$ cat src/rtl/mem_access_unit_pkg.sv
// Shared definitions for the MEM-stage memory access unit and the decode stage:
// FSM states, funct3 access encodings and load/store opcodes.
package mem_access_unit_pkg;

    typedef enum logic [1:0] {
        IDLE = 2'd0,
        REQ  = 2'd1,
        DONE = 2'd2
    } state_e;

    localparam logic [2:0] F3_B  = 3'b000;
    localparam logic [2:0] F3_H  = 3'b001;
    localparam logic [2:0] F3_W  = 3'b010;
    localparam logic [2:0] F3_BU = 3'b100;
    localparam logic [2:0] F3_HU = 3'b101;

    localparam logic [6:0] OPC_LOAD  = 7'b0000011;
    localparam logic [6:0] OPC_STORE = 7'b0100011;

endpackage

$ cat src/rtl/mem_access_unit_load_extender.sv
// Selects the addressed byte/half-word lane of a bus read word and
// sign- or zero-extends it according to funct3.
module mem_access_unit_load_extender
    import mem_access_unit_pkg::*;
#(
    parameter int DATA_W = 32
) (
    input  logic [DATA_W-1:0] word,
    input  logic [1:0]        ofs,
    input  logic [2:0]        funct3,
    output logic [DATA_W-1:0] data
);

    logic signed [7:0]  byte_s;
    logic signed [15:0] half_s;

    always_comb begin
        byte_s = $signed(word[{ofs, 3'b000} +: 8]);
        half_s = $signed(ofs[1] ? word[31:16] : word[15:0]);
        case (funct3)
            F3_B:    data = DATA_W'(byte_s);
            F3_BU:   data = DATA_W'($unsigned(byte_s));
            F3_H:    data = DATA_W'(half_s);
            F3_HU:   data = DATA_W'($unsigned(half_s));
            default: data = word;
        endcase
    end

endmodule

$ cat src/rtl/mem_access_unit.sv
// MEM-stage memory access unit: turns one pipeline load/store into a req/ack
// bus transaction, stalls the pipeline meanwhile and returns extended load data.
module mem_access_unit
    import mem_access_unit_pkg::*;
#(
    parameter int ADDR_W      = 32,
    parameter int DATA_W      = 32,
    parameter int TIMEOUT_CYC = 64
) (
    input  logic              clk,
    input  logic              rst,
    input  logic              mreq,
    input  logic              mem_write,
    input  logic [2:0]        funct3,
    input  logic              flush,
    input  logic [ADDR_W-1:0] addr,
    input  logic [DATA_W-1:0] wdata,
    output logic              stall,
    output logic [DATA_W-1:0] rdata,
    output logic              rdata_valid,
    output logic              access_err,
    output logic              timeout_err,
    output logic              bus_req,
    output logic              bus_we,
    output logic [ADDR_W-1:0] bus_addr,
    output logic [3:0]        bus_be,
    output logic [DATA_W-1:0] bus_wdata,
    input  logic              bus_ack,
    input  logic [DATA_W-1:0] bus_rdata
);

    localparam int CNT_W = (TIMEOUT_CYC > 1) ? $clog2(TIMEOUT_CYC) : 1;
    localparam logic [CNT_W-1:0] CNT_MAX = CNT_W'(TIMEOUT_CYC - 1);

    function automatic logic [3:0] be_for(input logic [2:0] f3, input logic [1:0] ofs);
        case (f3)
            F3_B, F3_BU: be_for = 4'b0001 << ofs;
            F3_H, F3_HU: be_for = 4'b0011 << ofs;
            default:     be_for = 4'b1111;
        endcase
    endfunction

    function automatic logic [DATA_W-1:0] replicate(input logic [2:0] f3, input logic [DATA_W-1:0] wd);
        case (f3)
            F3_B:    replicate = {4{wd[7:0]}};
            F3_H:    replicate = {2{wd[15:0]}};
            default: replicate = wd;
        endcase
    endfunction

    function automatic logic illegal(input logic [2:0] f3, input logic [1:0] ofs, input logic we);
        case (f3)
            F3_B, F3_BU: illegal = 1'b0;
            F3_H, F3_HU: illegal = ofs[0];
            F3_W:        illegal = (ofs != 2'b00);
            default:     illegal = 1'b1;
        endcase
        illegal = illegal | (we & f3[2]);
    endfunction

    state_e            state_q, state_d;
    logic [CNT_W-1:0]  cnt_q, cnt_d;
    logic              bus_req_q, bus_req_d;
    logic              bus_we_q, bus_we_d;
    logic [ADDR_W-1:0] bus_addr_q, bus_addr_d;
    logic [3:0]        bus_be_q, bus_be_d;
    logic [DATA_W-1:0] bus_wdata_q, bus_wdata_d;
    logic [2:0]        f3_q, f3_d;
    logic [1:0]        ofs_q, ofs_d;
    logic              flushed_q, flushed_d;
    logic [DATA_W-1:0] rdata_q, rdata_d;
    logic              rdata_valid_q, rdata_valid_d;
    logic              timeout_err_q, timeout_err_d;
    logic [DATA_W-1:0] ext_data;
    logic              req_ok;

    mem_access_unit_load_extender #(.DATA_W(DATA_W)) u_ext (
        .word   (bus_rdata),
        .ofs    (ofs_q),
        .funct3 (f3_q),
        .data   (ext_data)
    );

    always_comb begin
        state_d       = state_q;
        cnt_d         = cnt_q;
        bus_req_d     = bus_req_q;
        bus_we_d      = bus_we_q;
        bus_addr_d    = bus_addr_q;
        bus_be_d      = bus_be_q;
        bus_wdata_d   = bus_wdata_q;
        f3_d          = f3_q;
        ofs_d         = ofs_q;
        flushed_d     = flushed_q;
        rdata_d       = rdata_q;
        rdata_valid_d = 1'b0;
        timeout_err_d = 1'b0;
        stall         = 1'b0;
        access_err    = 1'b0;
        req_ok        = mreq & ~flush;

        case (state_q)
            IDLE: begin
                access_err = req_ok & illegal(funct3, addr[1:0], mem_write);
                if (req_ok && !access_err) begin
                    stall       = 1'b1;
                    bus_req_d   = 1'b1;
                    bus_we_d    = mem_write;
                    bus_addr_d  = {addr[ADDR_W-1:2], 2'b00};
                    bus_be_d    = be_for(funct3, addr[1:0]);
                    bus_wdata_d = replicate(funct3, wdata);
                    f3_d        = funct3;
                    ofs_d       = addr[1:0];
                    flushed_d   = 1'b0;
                    cnt_d       = '0;
                    state_d     = REQ;
                end
            end
            REQ: begin
                stall     = 1'b1;
                flushed_d = flushed_q | flush;
                if (bus_ack) begin
                    bus_req_d = 1'b0;
                    cnt_d     = '0;
                    state_d   = DONE;
                    if (!bus_we_q) begin
                        rdata_d       = ext_data;
                        rdata_valid_d = ~(flushed_q | flush);
                    end
                end else if (cnt_q == CNT_MAX) begin
                    // Abort: the bus never answered, hand back zero without a valid pulse.
                    bus_req_d     = 1'b0;
                    cnt_d         = '0;
                    timeout_err_d = 1'b1;
                    rdata_d       = '0;
                    state_d       = DONE;
                end else begin
                    cnt_d = cnt_q + CNT_W'(1);
                end
            end
            default: state_d = IDLE;
        endcase
    end

    always_ff @(posedge clk or posedge rst) begin
        if (rst) begin
            state_q       <= IDLE;
            cnt_q         <= '0;
            bus_req_q     <= 1'b0;
            bus_we_q      <= 1'b0;
            bus_addr_q    <= '0;
            bus_be_q      <= '0;
            bus_wdata_q   <= '0;
            f3_q          <= '0;
            ofs_q         <= '0;
            flushed_q     <= 1'b0;
            rdata_q       <= '0;
            rdata_valid_q <= 1'b0;
            timeout_err_q <= 1'b0;
        end else begin
            state_q       <= state_d;
            cnt_q         <= cnt_d;
            bus_req_q     <= bus_req_d;
            bus_we_q      <= bus_we_d;
            bus_addr_q    <= bus_addr_d;
            bus_be_q      <= bus_be_d;
            bus_wdata_q   <= bus_wdata_d;
            f3_q          <= f3_d;
            ofs_q         <= ofs_d;
            flushed_q     <= flushed_d;
            rdata_q       <= rdata_d;
            rdata_valid_q <= rdata_valid_d;
            timeout_err_q <= timeout_err_d;
        end
    end

    assign bus_req     = bus_req_q;
    assign bus_we      = bus_we_q;
    assign bus_addr    = bus_addr_q;
    assign bus_be      = bus_be_q;
    assign bus_wdata   = bus_wdata_q;
    assign rdata       = rdata_q;
    assign rdata_valid = rdata_valid_q;
    assign timeout_err = timeout_err_q;

endmodule

$ cat config.mk
export PLATFORM = asap7
export DESIGN_NAME = mem_access_unit
export DESIGN_NICKNAME = d
export VERILOG_FILES = /design/src/rtl/mem_access_unit_pkg.sv /design/src/rtl/mem_access_unit_load_extender.sv /design/src/rtl/mem_access_unit.sv
export SDC_FILE = /design/constraint.sdc
export NUM_CORES = 1
export LEC_CHECK = 0
export BUFFER_PORTS_ARGS = -buffer_cell BUFx2_ASAP7_75t_R
export CAP_MARGIN = 30
export CORE_UTILIZATION = 55
export CORNER = TC
export DETAILED_ROUTE_END_ITERATION = 12
export PLACE_DENSITY = 0.84
export SYNTH_ARGS = -nofsm -noshare
export SYNTH_HDL_FRONTEND = slang
export SYNTH_SLANG_ARGS = --single-unit
$ cat constraint.sdc
# times in ps, capacitances in fF
create_clock -name clk -period 570 [get_ports clk]
set_input_delay 114 -clock clk [delete_from_list [all_inputs] [get_ports clk]]
set_output_delay 114 -clock clk [all_outputs]
set_load 0.5 [all_outputs]
$ cat asap7_excerpts/config.mk
# Excerpt of asap7/config.mk
# The design's config.mk overrides what is set with ?=.
export DONT_USE_CELLS          = *x1p*_ASAP7* *xp*_ASAP7*
export DONT_USE_CELLS          += SDF* ICG*
export MIN_ROUTING_LAYER       ?= M2
export MIN_CLK_ROUTING_LAYER   ?= M4
export MAX_ROUTING_LAYER       ?= M7
$ cat asap7_excerpts/tech.lef
# Excerpt of asap7/lef/asap7_tech_1x_201209.lef
LAYER M2
  TYPE ROUTING ;
  DIRECTION HORIZONTAL ;
  WIDTH 0.018 ;
  PITCH 0.045 0.036 ;
END M2
LAYER M3
  TYPE ROUTING ;
  DIRECTION VERTICAL ;
  PITCH 0.036 ;
  WIDTH 0.018 ;
END M3
LAYER M4
  TYPE ROUTING ;
  DIRECTION HORIZONTAL ;
  PITCH 0.048 ;
  WIDTH 0.024 ;
END M4
LAYER M5
  TYPE ROUTING ;
  DIRECTION VERTICAL ;
  PITCH 0.048 ;
  WIDTH 0.024 ;
END M5
LAYER M6
  TYPE ROUTING ;
  DIRECTION HORIZONTAL ;
  PITCH 0.064 ;
  WIDTH 0.032 ;
END M6
LAYER M7
  TYPE ROUTING ;
  DIRECTION VERTICAL ;
  PITCH 0.064 ;
  WIDTH 0.032 ;
  TYPE ROUTING ;
  DIRECTION VERTICAL ;
END M7
# Excerpt of asap7/lef/asap7sc7p5t_28_R_1x_220121a.lef
SITE asap7sc7p5t
  CLASS CORE ;
  SIZE 0.054 BY 0.270 ;
END asap7sc7p5t
$ cat asap7_excerpts/setRC.tcl
# Excerpt of asap7/setRC.tcl
# kohm/um and fF/um, for estimates until the routed wires are extracted.
set_layer_rc -layer M2 -resistance 4.62311E-02 -capacitance 1.84542E-01
set_layer_rc -layer M3 -resistance 3.63251E-02 -capacitance 1.53955E-01
set_layer_rc -layer M4 -resistance 2.03083E-02 -capacitance 1.89434E-01
set_layer_rc -layer M5 -resistance 1.93005E-02 -capacitance 1.71593E-01
set_layer_rc -layer M6 -resistance 1.18619E-02 -capacitance 1.76146E-01
set_layer_rc -layer M7 -resistance 1.25311E-02 -capacitance 1.47030E-01
set_wire_rc -signal -resistance 3.23151E-02 -capacitance 1.73323E-01
set_wire_rc -clock -resistance 5.13971E-02 -capacitance 1.44549E-01
$ cat asap7_excerpts/cells.lib
/* An excerpt, not the whole library; the values are those that the flow read. Cells: for some kinds
   of gate, the type with the most total area after synthesis of run 1. Some cells of the worst
   setup path after layout of run 1 are included. Delay tables are given for some arcs of that path.
   The other tables are samples, cut to their first index points. Units and nominal conditions, the
   same in each file, are given once. Everything else is left out. */
/* asap7/lib/NLDM/asap7sc7p5t_AO_RVT_TT_nldm_211120.lib.gz */
library (asap7sc7p5t_AO_RVT_TT_nldm_211120) {
  delay_model : table_lookup;
  capacitive_load_unit (1,ff);
  leakage_power_unit : "1pW";
  time_unit : "1ps";
  voltage_unit : "1V";
  input_threshold_pct_fall : 50;
  input_threshold_pct_rise : 50;
  nom_temperature : 25;
  nom_voltage : 0.7;
  output_threshold_pct_fall : 50;
  output_threshold_pct_rise : 50;
  slew_lower_threshold_pct_fall : 10;
  slew_lower_threshold_pct_rise : 10;
  slew_upper_threshold_pct_fall : 90;
  slew_upper_threshold_pct_rise : 90;
  operating_conditions (PVT_0P7V_25C) {
    process : 1;
    temperature : 25;
    voltage : 0.7;
  }
  lu_table_template (delay_template_7x7_x1) {
    variable_1 : input_net_transition;
    variable_2 : total_output_net_capacitance;
  }
  cell (AO21x1_ASAP7_75t_R) {
    area : 0.08748;
    leakage_power () {
      value : 121.333;
    }
    pin (Y) {
      direction : output;
      function : "(A1 * A2) + (B)";
      max_capacitance : 46.08;
      timing () {
        related_pin : "A1";
        timing_sense : positive_unate;
        timing_type : combinational;
        cell_rise (delay_template_7x7_x1) {
          index_1 ("5, 10, 20, 40, 80, 160, 320");
          index_2 ("0.72, 1.44, 2.88, 5.76, 11.52, 23.04, 46.08");
          values ( \
            "16.8285, 20.1315, 26.1334, 37.6339, 60.389, 105.778, 196.485", \
            "17.9467, 21.2481, 27.2445, 38.7606, 61.5235, 106.916, 197.625", \
            "20.0007, 23.3056, 29.3142, 40.8346, 63.5969, 109.003, 199.711", \
            "23.2077, 26.5691, 32.6803, 44.2963, 67.0603, 112.454, 203.159", \
            "27.6701, 31.1322, 37.3384, 48.9916, 71.9463, 117.421, 208.067", \
            "33.8529, 37.4959, 43.7867, 55.4541, 78.312, 123.786, 214.718", \
            "41.1991, 45.2158, 51.8244, 63.7068, 86.6787, 131.555, 222.424" \
          );
        }
      }
    }
    pin (A1) {
      direction : input;
      capacitance : 0.556025;
    }
    pin (A2) {
      direction : input;
      capacitance : 0.57002;
    }
    pin (B) {
      direction : input;
      capacitance : 0.570737;
    }
  }
}
/* asap7/lib/NLDM/asap7sc7p5t_INVBUF_RVT_TT_nldm_220122.lib.gz */
library (asap7sc7p5t_INVBUF_RVT_TT_nldm_211120) {
  lu_table_template (delay_template_7x7_x1) {
    variable_1 : input_net_transition;
    variable_2 : total_output_net_capacitance;
  }
  cell (BUFx2_ASAP7_75t_R) {
    area : 0.0729;
    pin (Y) {
      direction : output;
      function : "A";
      max_capacitance : 92.16;
      timing () {
        related_pin : "A";
        timing_sense : positive_unate;
        timing_type : combinational;
        cell_rise (delay_template_7x7_x1) {
          index_1 ("5, 10, 20, 40, 80, 160, 320");
          index_2 ("1.44, 2.88, 5.76, 11.52, 23.04, 46.08, 92.16");
          values ( \
            "17.1391, 20.4947, 26.5415, 38.1179, 60.9729, 106.576, 197.685", \
            "18.9382, 22.2233, 28.3809, 39.8884, 62.7182, 108.327, 199.436", \
            "22.2077, 25.515, 31.5351, 43.0399, 65.9169, 111.526, 202.637", \
            "27.6291, 31.04, 37.1229, 48.6769, 71.4952, 117.088, 208.215", \
            "34.9755, 38.488, 44.615, 56.2311, 79.1033, 124.755, 215.846", \
            "44.65, 48.4698, 54.6971, 66.3408, 89.2373, 135.164, 226.117", \
            "56.8816, 61.3067, 67.9985, 79.7046, 102.412, 148.057, 239.265" \
          );
        }
      }
    }
    pin (A) {
      direction : input;
      capacitance : 0.534279;
    }
  }
  cell (INVx1_ASAP7_75t_R) {
    area : 0.04374;
    leakage_power () {
      value : 51.1588;
    }
    pin (Y) {
      direction : output;
      function : "!A";
      max_capacitance : 46.08;
    }
    pin (A) {
      direction : input;
      capacitance : 0.619928;
    }
  }
}
/* asap7/lib/NLDM/asap7sc7p5t_SEQ_RVT_TT_nldm_220123.lib */
library (asap7sc7p5t_SEQ_RVT_TT_nldm_220123) {
  power_lut_template (passive_power_template_7x1) {
    variable_1 : input_transition_time;
  }
  cell (DFFASRHQNx1_ASAP7_75t_R) {
    area : 0.37908;
    leakage_power () {
      value : 288.555;
    }
    pin (QN) {
      direction : output;
      function : "IQN";
      max_capacitance : 46.08;
    }
    pin (CLK) {
      direction : input;
      capacitance : 0.462899;
      internal_power () {
        when : "(!D * !RESETN * !SETN * !QN)";
        rise_power (passive_power_template_7x1) {
          index_1 ("5, 10");
          values ( \
            "0.267014, 0.264108" \
          );
        }
      }
    }
    pin (D) {
      direction : input;
      capacitance : 0.561679;
    }
    pin (RESETN) {
      direction : input;
      capacitance : 0.73979;
    }
    pin (SETN) {
      direction : input;
      capacitance : 1.07945;
    }
    ff (IQN,IQNN) {
      clear : "!SETN";
      clocked_on : "CLK";
      next_state : "!D";
      preset : "!RESETN";
    }
  }
}
/* asap7/lib/NLDM/asap7sc7p5t_SIMPLE_RVT_TT_nldm_211120.lib.gz */
library (asap7sc7p5t_SIMPLE_RVT_TT_nldm_211120) {
  lu_table_template (delay_template_7x7_x1) {
    variable_1 : input_net_transition;
    variable_2 : total_output_net_capacitance;
  }
  cell (OR4x1_ASAP7_75t_R) {
    area : 0.10206;
    pin (Y) {
      direction : output;
      function : "(A) + (B) + (C) + (D)";
      max_capacitance : 46.08;
      timing () {
        related_pin : "B";
        timing_sense : positive_unate;
        timing_type : combinational;
        cell_fall (delay_template_7x7_x1) {
          index_1 ("5, 10, 20, 40, 80, 160, 320");
          index_2 ("0.72, 1.44, 2.88, 5.76, 11.52, 23.04, 46.08");
          values ( \
            "34.338, 38.4063, 45.0185, 56.0514, 75.7499, 113.464, 188.187", \
            "35.3552, 39.434, 46.0291, 57.0658, 76.7878, 114.492, 189.221", \
            "37.5363, 41.6042, 48.1986, 59.2439, 78.9521, 116.69, 191.4", \
            "42.1769, 46.2311, 52.866, 63.899, 83.5631, 121.275, 196.013", \
            "49.3899, 53.6617, 60.4896, 71.8317, 91.7006, 129.451, 204.191", \
            "60.6361, 65.0833, 72.185, 83.6649, 103.801, 142.077, 216.887", \
            "78.3083, 83.2131, 90.7215, 102.581, 122.955, 161.18, 236.412" \
          );
        }
      }
    }
    pin (A) {
      direction : input;
      capacitance : 0.596175;
    }
    pin (B) {
      direction : input;
      capacitance : 0.551855;
    }
    pin (C) {
      direction : input;
      capacitance : 0.547777;
    }
    pin (D) {
      direction : input;
      capacitance : 0.567232;
    }
  }
}
# [Cells and area after synthesis of run 1, for the excerpt's cell types]
[synth_cells_by_type] lib_cell="DFFASRHQNx1" n=116 area_um2=43.973
[synth_cells_by_type] lib_cell="AO21x1" n=104 area_um2=9.098
[synth_cells_by_type] lib_cell="INVx1" n=138 area_um2=6.036
[synth_cells_by_type] lib_cell="BUFx2" n=37 area_um2=2.697
[synth_cells_by_type] lib_cell="OR4x1" n=2 area_um2=0.204
[synth_cells_by_type] lib_cell="types not in the excerpt (25)" n=282 area_um2=30.589
[synth_cells_by_type] lib_cell="total" n=679 area_um2=92.598

# [Worst setup path after layout of run 1, arc by arc]
# Extracted parasitics: loads include the wires, and delays are computed at the effective capacitance, not at the whole load.
[layout_launch] path_type="input -> output" input_arrival_ps=114.0
[layout_path_arcs] lib_cell="BUFx2" pins="A to Y" edge_in_out="fall to fall" wire_delay_in_ps=0.0 input_slew_ps=0.1 output_load_fF=17.89 cell_delay_ps=43.0 t_out_ps=157.0
[layout_path_arcs] lib_cell="OR4x1" pins="B to Y" edge_in_out="fall to fall" wire_delay_in_ps=4.0 input_slew_ps=71.0 output_load_fF=2.67 cell_delay_ps=57.7 t_out_ps=218.7
[layout_path_arcs] lib_cell="NAND2x2" pins="B to Y" edge_in_out="fall to rise" wire_delay_in_ps=0.2 input_slew_ps=29.1 output_load_fF=21.27 cell_delay_ps=54.7 t_out_ps=273.6
[layout_path_arcs] lib_cell="AO21x1" pins="A1 to Y" edge_in_out="rise to rise" wire_delay_in_ps=4.6 input_slew_ps=108.3 output_load_fF=1.49 cell_delay_ps=33.6 t_out_ps=311.8
[layout_path_arcs] lib_cell="BUFx2" pins="A to Y" edge_in_out="rise to rise" wire_delay_in_ps=0.1 input_slew_ps=19.9 output_load_fF=0.71 cell_delay_ps=20.5 t_out_ps=332.4
[layout_path_end] arrival_ps=332.4 required_time_ps=456.0 slack_ps=123.6

==> summary.md, run 1 <==
| Metric | Value |
|---|---|
| Die area | `224 µm²` |
| Critical Path Start | `funct3[0]` |
| CP dominant cell by count | `BUFx2` |
| Worst-Skew Late Latency | `approximately 80 ps` |
| Rows | `47` |
| Starting density of the core | `56.5%` |
| CTS tree | `built` |
| WS Path Type | `in -> out` |
| Post-route worst setup slack | `124 ps` |
| Final TNS setup | `0 ps` |
| Vias in the first global route | `a little under 7,000` |
| Max Clk Rate | `roughly 2200 MHz` |
| Final number of hold-violating endpoints | `0` |
| CP max-delay cell | `OR4x1` |
| Setup crit end kind | `output pin` |
| Pleak | `81.0 nW` |
| Post-CTS Setup Inserts | `0` |
| Total gr overflow | `0` |
| WL per Instance | `2.02 µm` |
| Final nets | `1,087` |
| First-pass GRT wire length | `3450 µm` |
| Cts hold-fix bufs | `0` |
| Final GP Congestion | `just under 0.6` |
| Layout area overhead | `26.9%` |
| IO Pins | `211` |
| CP arrival | `332 ps` |
| Sequential cell area fraction in the yosys report | `a little under half` |
| Power per Cell Area | `8950 nW/µm²` |
| Final setup violation count | `0` |
| Netlist Area Pre-Place | `92.6 µm²` |
| 1st-iter DRT viols | `between 200 and 250` |
| Die X | `approximately 15 µm` |
| Number of diodes | `0` |
| First-pass detailed-route iteration total | `4` |
| Clock power frac | `27.0%` |
| Internal power | `741 µW` |
| Status | `complete, no violations` |
| Dpl cells | `1,057` |
| Via count | `7,499` |
| DR vias/cell | `6.90` |
| Syn Area/Cell | `0.136 µm²` |
| Critical path launch point type | `input port` |
| Drt total wl | `between 2000 and 2500 µm` |
| Cell variety after synth | `30` |
| Synthesized instance count | `679` |
| DIE HEIGHT | `roughly 15 µm` |
| HP Class | `in -> async` |
| Design Power | `roughly 1.1 mW` |
| Final std cells w/o fill | `1,087` |
| Seq cells post-synth | `116` |
| FF-to-FF path depth | `5` |
| CTS max path bufs | `2` |
| Crit-path max FO | `28` |
| Worst path bufs/invs | `2` |
| Comb power frac | `36.8%` |
| Final clock skew | `4.27 ps` |
| All-Layer GR Usage | `between 10% and 20%` |
| CTS sink count | `116` |
| Filler instances | `860` |
| Fin crit share | `78.3%` |
| Worst Path Required | `456 ps` |
| Crit path largest cell delay | `around 58 ps` |
| Final worst path period need | `446 ps` |
| PortBufs | `approximately 210` |
| Post-Route Utilization | `71.8%` |
| Worst vdd ir | `2750 µV` |
| Worst slew pin tran | `192 ps` |
| NetSw | `311 µW` |
| Seq pwr share | `36.1%` |
| Rel. slew slack | `40.1%` |
| Post-DRT Antenna Nets | `0` |
| Max_cap viols | `0` |
| Share of layout cells above drive strength 1 | `38.2%` |
| Worst-path clk slew | `about 14 ps` |
| Cell family with most CP delay | `simple AND/OR/NAND/NOR gates` |
| CTS Root Cell | `BUFx4` |
| Yosys Warn Count | `1` |
| Htree depth | `4` |
| R2r endpoint | `rdata[8]` |
| Post-DP HPWL | `1660 µm` |
| DRC violations left | `0` |
| Worst r2r src | `ofs_q[1]` |
| Critical path depth in cells | `5` |
| Worst slack, placed | `128 ps` |
| WHS | `48.1 ps` |
| Worst-path cell chain | `BUFx2, OR4x1, NAND2x2, AO21x1, BUFx2` |
| Crit path capture | `stall` |
| Largest net degree at the start of global routing | `83` |
| CTS resizes | `0` |
| Sw Ratio | `29.6%` |
| R2r setup slk | `roughly 210 ps` |
| Core area | `164 µm²` |
| RSZ-0062 raised after global routing | `no` |
| CTS Buf Count | `17` |
| Max-slew violations | `0` |
| Non-Filler Cell Area, Final | `about 120 µm²` |
| Placed Area | `112 µm²` |
metal layers:
layer | global-route usage, % | vias to the layer above | routed length (µm)
M7 | 0 | - | 0
M6 | 0 | 0 | 0
M4 | 5.26 | 151 | 321
M5 | 5.49 | 0 | 146
M3 | 22.0 | 678 | 1010
M1 | - | 2765 | -
M2 | 27.1 | 3905 | 723
worst min-delay path by stage:
| stage | from | end | cells after the start |
|---|---|---|---|
| 5_1_grt | rst | bus_addr[8] | 2 |
| 3_5_place_dp | bus_req | bus_req | 1 |
| 4_1_cts | rst | bus_addr[8] | 2 |
| 2_1_floorplan | rdata[6] | rdata[6] | 1 |
| 6_report | rst | bus_addr[8] | 2 |
| 3_3_place_gp | rdata[2] | rdata[2] | 1 |
kinds of logic after synthesis:
family / Yosys count / share of synthesized area [%]
AOI/OAI and AO/OA: 258 / 30.2
buffers and inverters: 188 / 11.3
DFF: 116 / 47.5
and+or+nand+nor: 115 / 11.0
other: 2 / 0.0945
area by class of cell:
cell class / count / area (µm²) / area share (%)
Clock buffer: 30 / 5.41 / 4.60
Inverter: 139 / 6.12 / 5.21
Multi-Input combinational cell: 373 / 38.1 / 32.4
Tie cell: 118 / 5.16 / 4.39
Tap cell: 94 / 2.74 / 2.33
Timing Repair Buffer: 217 / 16.0 / 13.6
Sequential cell: 116 / 44.0 / 37.4
cells in the mapped netlist, drive strengths merged:
| cell | number | area [µm²] |
|---|---|---|
| AND4 | 2 | 0.204 |
| OA211 | 26 | 3.03 |
| BUF | 49 | 4.33 |
| AOI22 | 6 | 0.875 |
| AO221 | 4 | 0.583 |
| OAI22 | 3 | 0.437 |
| AOI21 | 14 | 1.63 |
| OAI21 | 7 | 0.816 |
| NAND2 | 22 | 1.98 |
| NOR2 | 8 | 0.700 |
| TIELO | 1 | 0.0437 |
| OA21 | 55 | 5.61 |
| DFFASRHQN | 116 | 44.0 |
| OR3 | 23 | 2.01 |
| TIEHI | 1 | 0.0437 |
| AND3 | 14 | 1.22 |
| AO32 | 17 | 1.98 |
| AND2 | 40 | 3.50 |
| OR4 | 2 | 0.204 |
| AOI221 | 11 | 2.25 |
| AO22 | 7 | 0.919 |
| AO21 | 104 | 9.10 |
| INV | 139 | 6.09 |
| AO222 | 4 | 0.700 |
| OR2 | 4 | 0.350 |
power by group through the flow:
stage / combinational [mW] / clock, mW / sequential (mW)
6_report: 0.387 / 0.284 / 0.380
4_1_cts: 0.389 / 0.285 / 0.380
2_1_floorplan: 0.274 / 0 / 0.375
3_3_place_gp: 0.384 / 0 / 0.383
3_5_place_dp: 0.388 / 0 / 0.384
5_1_grt: 0.409 / 0.295 / 0.384
cell usage in the layout, fill, tap and decap left out, types with 17 or more instances in the layout:
master / instances
AND2x2: 40
INVx1: 137
OR3x1: 23
DFFASRHQNx1: 116
BUFx2: 212
BUFx10: 22
AO21x1: 104
AO32x1: 17
TIEHIx1: 116
NAND2x1: 21
OA211x2: 26
OA21x2: 55
state kept, by name (all words and copies together) (netlist names), 2 cells and up:
signal,cells
bus_addr,30
bus_be,4
bus_wdata,32
cnt_q,6
f3_q,3
ofs_q,2
rdata,32
state_q,2
Power figures use the tool's default switching activity.
==> run 2: changes to the inputs <==
--- a/config.mk
+++ b/config.mk
@@ -7,10 +7,10 @@
 export LEC_CHECK = 0
 export BUFFER_PORTS_ARGS = -buffer_cell BUFx2_ASAP7_75t_R
 export CAP_MARGIN = 30
-export CORE_UTILIZATION = 55
+export CORE_UTILIZATION = 54
 export CORNER = TC
 export DETAILED_ROUTE_END_ITERATION = 12
-export PLACE_DENSITY = 0.84
+export PLACE_DENSITY = 0.83
 export SYNTH_ARGS = -nofsm -noshare
 export SYNTH_HDL_FRONTEND = slang
 export SYNTH_SLANG_ARGS = --single-unit
==> constraint.sdc (replaced) <==
# times in ps, capacitances in fF
create_clock -name clk -period 435 [get_ports clk]
set_input_delay 87 -clock clk [delete_from_list [all_inputs] [get_ports clk]]
set_output_delay 87 -clock clk [all_outputs]
set_load 0.5 [all_outputs]
==> summary.md, run 2 (synthesized netlist as in run 1, its figures left out) <==
| Metric | Value |
|---|---|
| Final std cells w/o fill | `1,094 (+0.64%)` |
| Comb power frac | `37.2% (+0.4 points)` |
| Vias in the first global route | `6,972 (+0.82%)` |
| 1st-iter DRT viols | `329 (+48%)` |
| Die X | `15.1 µm (+0.79%)` |
| Core area | `169 µm² (+3.4%)` |
| First-pass GRT wire length | `3400 µm (-1.2%)` |
| Via count | `7,548 (+0.65%)` |
| Max_cap viols | `0 (unchanged)` |
| Fin crit share | `approximately 91%` |
| CTS Root Cell | `BUFx4` |
| Placed Area | `113 µm² (+0.49%)` |
| Worst-path clk slew | `14 ps (about the same)` |
| Largest net degree at the start of global routing | `82 (-1.2%)` |
| CTS tree | `built` |
| Cts hold-fix bufs | `0 (unchanged)` |
| Layout area overhead | `27.4%` |
| Final clock skew | `6.60 ps (+2.32 ps)` |
| Worst vdd ir | `3490 µV (+27%)` |
| Htree depth | `4 (unchanged)` |
| PortBufs | `208 (unchanged)` |
| Sw Ratio | `30.3% (+0.67 points)` |
| Rel. slew slack | `39.5% (-0.58 points)` |
| CTS max path bufs | `2 (unchanged)` |
| CP arrival | `307 ps (-25 ps)` |
| Max-slew violations | `0 (unchanged)` |
| Final nets | `1,090 (+0.28%)` |
| Filler instances | `916 (+6.5%)` |
| NetSw | `415 µW (+33%)` |
| Number of diodes | `0 (unchanged)` |
| DR vias/cell | `6.90 (about the same)` |
| Crit-path max FO | `25 (-11%)` |
| Critical path launch point type | `register` |
| IO Pins | `211 (unchanged)` |
| Final GP Congestion | `0.588 (+1.1%)` |
| Worst slew pin tran | `194 ps (+1.86 ps)` |
| Drt total wl | `2190 µm (-0.68%)` |
| WS Path Type | `reg -> out` |
| Leading cell type in the layout, fill and taps excluded | `BUFx2` |
| Starting density of the core | `54.7% (-1.9 points)` |
| Share of layout cells above drive strength 1 | `38.5% (+0.31 points)` |
| Non-Filler Cell Area, Final | `118 µm² (+0.41%)` |
| CTS resizes | `0 (unchanged)` |
| HP Class | `in -> async` |
| Final TNS setup | `0 ps (unchanged)` |
| Design Power | `1.37 mW (+30%)` |
| Final number of hold-violating endpoints | `0 (unchanged)` |
| Dpl cells | `1,062 (+0.47%)` |
| WHS | `21.3 ps (-26.8 ps)` |
| Power per Cell Area | `11,600 nW/µm² (+30%)` |
| Clock power frac | `26.5% (-0.5 points)` |
| Final setup violation count | `0 (unchanged)` |
| Post-CTS Setup Inserts | `0 (unchanged)` |
| Post-DRT Antenna Nets | `0 (unchanged)` |
| Die area | `228 µm² (+1.6%)` |
| Pleak | `81.8 nW (+0.95%)` |
| Setup crit end kind | `output pin` |
| WL per Instance | `2.00 µm (-1.3%)` |
| Internal power | `957 µW (+29%)` |
| Most frequent cells in the layout | `BUFx2 (211), INVx1 (137), DFFASRHQNx1 (116), TIEHIx1 (116), AO21x1 (104)` |
| Rows | `48 (+2.1%)` |
| Post-DP HPWL | `1650 µm (-0.27%)` |
| CTS sink count | `116 (unchanged)` |
| Worst Path Required | `348 ps (-108 ps)` |
| Total gr overflow | `0 (unchanged)` |
| First-pass detailed-route iteration total | `4 (unchanged)` |
| RSZ-0062 raised after global routing | `no` |
| DRC violations left | `0 (unchanged)` |
| Status | `complete, no violations` |
| Final worst path period need | `394 ps` |
| DIE HEIGHT | `15.1 µm (+0.79%)` |
| Worst-Skew Late Latency | `84 ps (+2 ps)` |
| Max Clk Rate | `2540 MHz` |
| CTS Buf Count | `17 (unchanged)` |
| Seq pwr share | `36.3% (+0.2 points)` |
| All-Layer GR Usage | `11.7% (-0.32 points)` |
==> run 2: cell types whose count changed in the layout (fill, tap and decap cells not counted), sizes merged <==
cell / change
INV: +5
==> run 2: power by group through the flow <==
stage | registers, mW | logic (mW) | clock network (mW)
detailed placement | 0.503 | 0.510 | 0
global placement | 0.502 | 0.506 | 0
global route | 0.503 | 0.538 | 0.377
CTS | 0.498 | 0.512 | 0.366
finish | 0.498 | 0.510 | 0.364
floorplan | 0.491 | 0.359 | 0
==> run 2: stage by stage <==
| step | util, % | worst slack (ps) |
|---|---|---|
| CTS | 69.7 | 45.6 |
| floorplan | - | 37.4 |
| global route | 69.7 | 32.4 |
| global placement | 66.5 | 75.5 |
| finish | 69.7 | 40.6 |
| detailed placement | 66.5 | 70.8 |
==> run 2: critical path: stages (launching register included) <==
cell and delay, ps:
DFFASRHQNx1 70, AND4x1 59, BUFx6f 36, AND3x1 31
BUFx2 20
==> run 2: path summary, 6_finish.rpt <==
check	slack (ps)	end	from	cells past startpoint
worst min-delay path	21	bus_addr[9]	rst	2
max in group asynchronous	273	bus_addr[31]	rst	3
min in group clk	25	bus_addr[23]	addr[23]	2
worst max register to register	113	rdata[16]	ofs_q[1]	5
worst max-delay path	41	access_err	state_q[0]	4
worst min register to register	57	rdata[2]	rdata[2]	1
==> run 2: final cells by class <==
cell class / count / area [µm²] / share of cell area [%]
Tie cell: 118 / 5.16 / 4.37
Clock buffer: 27 / 4.93 / 4.18
Clock inverter: 5 / 0.408 / 0.346
Sequential cell: 116 / 44.0 / 37.3
Multi-Input combinational cell: 373 / 38.1 / 32.3
Tap cell: 96 / 2.80 / 2.37
Timing Repair Buffer: 220 / 16.5 / 14.0
Inverter: 139 / 6.12 / 5.19
==> run 2: layer usage <==
| metal | vias up | GRT usage (%) | routed length, µm |
|---|---|---|---|
| M3 | 621 | 21.8 | 1020 |
| M5 | 0 | 5.91 | 154 |
| M1 | 2773 | - | - |
| M6 | 0 | 0 | 0 |
| M4 | 161 | 4.30 | 279 |
| M2 | 3993 | 26.1 | 734 |
| M7 | - | 0 | 0 |
==> run 3: changes to the inputs <==
--- a/config.mk
+++ b/config.mk
@@ -10,7 +10,7 @@
 export CORE_UTILIZATION = 54
 export CORNER = TC
 export DETAILED_ROUTE_END_ITERATION = 12
-export PLACE_DENSITY = 0.83
+export PLACE_DENSITY_LB_ADDON = 0.3
 export SYNTH_ARGS = -nofsm -noshare
 export SYNTH_HDL_FRONTEND = slang
 export SYNTH_SLANG_ARGS = --single-unit
==> summary.md, run 3 (synthesized netlist as in run 1, its figures left out) <==
| Metric | Value |
|---|---|
| Non-Filler Cell Area, Final | `117 µm² (-0.88%)` |
| DRC violations left | `0 (unchanged)` |
| Max_cap viols | `0 (unchanged)` |
| CP max-delay cell | `AND4x1` |
| Worst slew pin tran | `193 ps (-0.937 ps)` |
| Post-DP HPWL | `1640 µm (-0.98%)` |
| Die area | `228 µm² (unchanged)` |
| Filler instances | `956 (+4.4%)` |
| PortBufs | `208 (unchanged)` |
| Setup crit end kind | `output pin` |
| Vias in the first global route | `6,984 (+0.17%)` |
| Share of layout cells above drive strength 1 | `38.0% (-0.43 points)` |
| Post-DRT Antenna Nets | `0 (unchanged)` |
| Worst-path cell chain | `AND4x1, AND3x1, BUFx2` |
| Leading cell type in the layout, fill and taps excluded | `BUFx2` |
| Rel. slew slack | `39.8% (+0.29 points)` |
| Final number of hold-violating endpoints | `0 (unchanged)` |
| 1st-iter DRT viols | `247 (-25%)` |
| Core area | `169 µm² (unchanged)` |
| First-pass GRT wire length | `3450 µm (+1.3%)` |
| Drt total wl | `2190 µm (+0.27%)` |
| Starting density of the core | `54.7% (unchanged)` |
| Max-slew violations | `0 (unchanged)` |
| CP arrival | `287 ps (-20 ps)` |
| DIE HEIGHT | `15.1 µm (unchanged)` |
| CTS Buf Count | `17 (unchanged)` |
| Final nets | `1,090 (unchanged)` |
| M3 WL | `1010 µm (-0.98%)` |
| Area of the multi-input gates | `38.1 µm² (unchanged)` |
| Crit-path max FO | `12 (-52%)` |
| Worst vdd ir | `3370 µV (-3.3%)` |
| Die X | `15.1 µm (unchanged)` |
| Final clock skew | `4.84 ps (-1.75 ps)` |
| WL M4 | `302 µm (+8.2%)` |
| CTS sink count | `116 (unchanged)` |
| Worst-Skew Late Latency | `82 ps (-3 ps)` |
| Layout area overhead | `26.3%` |
| Rows | `48 (unchanged)` |
| Crit path largest cell delay | `77 ps (+7 ps)` |
| Final worst path period need | `374 ps (-20.2 ps)` |
| Largest net degree at the start of global routing | `58 (-29%)` |
| Critical path launch point type | `register` |
| Total gr overflow | `0 (unchanged)` |
| CTS resizes | `0 (unchanged)` |
| DR vias/cell | `6.95 (+0.68%)` |
| Post-CTS Setup Inserts | `0 (unchanged)` |
| Worst Path Required | `348 ps (about the same)` |
| Number of diodes | `0 (unchanged)` |
| Power per Cell Area | `11,300 nW/µm² (-2.8%)` |
| Pleak | `80.1 nW (-2.0%)` |
| Max Clk Rate | `2670 MHz (+5.4%)` |
| Final setup violation count | `0 (unchanged)` |
| Most frequent cells in the layout | `BUFx2 (212), INVx1 (137), DFFASRHQNx1 (116), TIEHIx1 (116), AO21x1 (104)` |
| WL per Instance | `2.02 µm (+0.92%)` |
| Htree depth | `4 (unchanged)` |
| Wl on M2 | `742 µm (+1.1%)` |
| WHS | `28.3 ps (+6.99 ps)` |
| Via count | `7,551 (+0.040%)` |
| CTS Root Cell | `BUFx4` |
| Placed Area | `113 µm² (about the same)` |
| WS Path Type | `reg -> out` |
| First-pass detailed-route iteration total | `4 (unchanged)` |
| CTS tree | `built` |
| Cts hold-fix bufs | `0 (unchanged)` |
| All-Layer GR Usage | `11.8% (+0.12 points)` |
| Fin crit share | `86.0% (-4.7 points)` |
| IO Pins | `211 (unchanged)` |
| Register area | `44.0 µm² (unchanged)` |
| CTS max path bufs | `2 (unchanged)` |
| Final TNS setup | `0 ps (unchanged)` |
| HP Class | `in -> reg` |
| RSZ-0062 raised after global routing | `no` |
| Final GP Congestion | `0.578 (-1.8%)` |
| Worst-path clk slew | `13 ps (about the same)` |
| Status | `complete, no violations` |
[run 3: worst max-delay path: cells and delay by family, from the launching register on]
family                 cells  cell delay [ps]
and+or+nand+nor            2              112
DFF                        1               70
buffers and inverters      1               19
[run 3: routing by layer]
metal,vias to the layer above,share of wire [%],track usage [%]
M7,-,0,0
M4,138,14,4.84
M6,0,0,0
M5,0,6.3,4.76
M2,4024,34,27.0
M1,2766,-,-
M3,623,46,22.0
[run 3: power breakdown]
part / total, mW / internal (mW) / leakage, nW / switching (mW)
clock network: 0.315 / 0.199 / 6.26 / 0.116
logic: 0.509 / 0.283 / 53.5 / 0.226
registers: 0.498 / 0.441 / 20.4 / 0.0573
[run 3: area by class of cell]
class,count,area share (%)
Tap cell,96,2.39
Inverter,139,5.23
Sequential cell,116,37.6
Timing Repair Buffer,220,14.1
Clock buffer,25,3.73
Multi-Input combinational cell,373,32.6
Tie cell,118,4.41
[run 3: path summary, 6_finish.rpt]
check | from | endpoint | slack (ps) | cells past startpoint
worst min-delay path | addr[5] | bus_addr[5] | 28 | 2
worst max register to register | ofs_q[1] | rdata[15] | 70 | 5
max in group asynchronous | rst | bus_wdata[28] | 278 | 3
worst min register to register | rdata[4] | rdata[4] | 57 | 1
min in group asynchronous | rst | bus_addr[12] | 35 | 2
worst max-delay path | state_q[0] | access_err | 61 | 3
[run 3: through the flow]
stage	power [mW]	setup WS (ps)	instances	util [%]
floorplan	0.850	37.4	795	-
global placement	1.01	79.4	1062	66.5
detailed placement	1.01	77.3	1062	66.5
CTS	1.33	59.9	1087	69.1
global route	1.37	48.7	1087	69.1
finish	1.32	60.8	1087	69.1
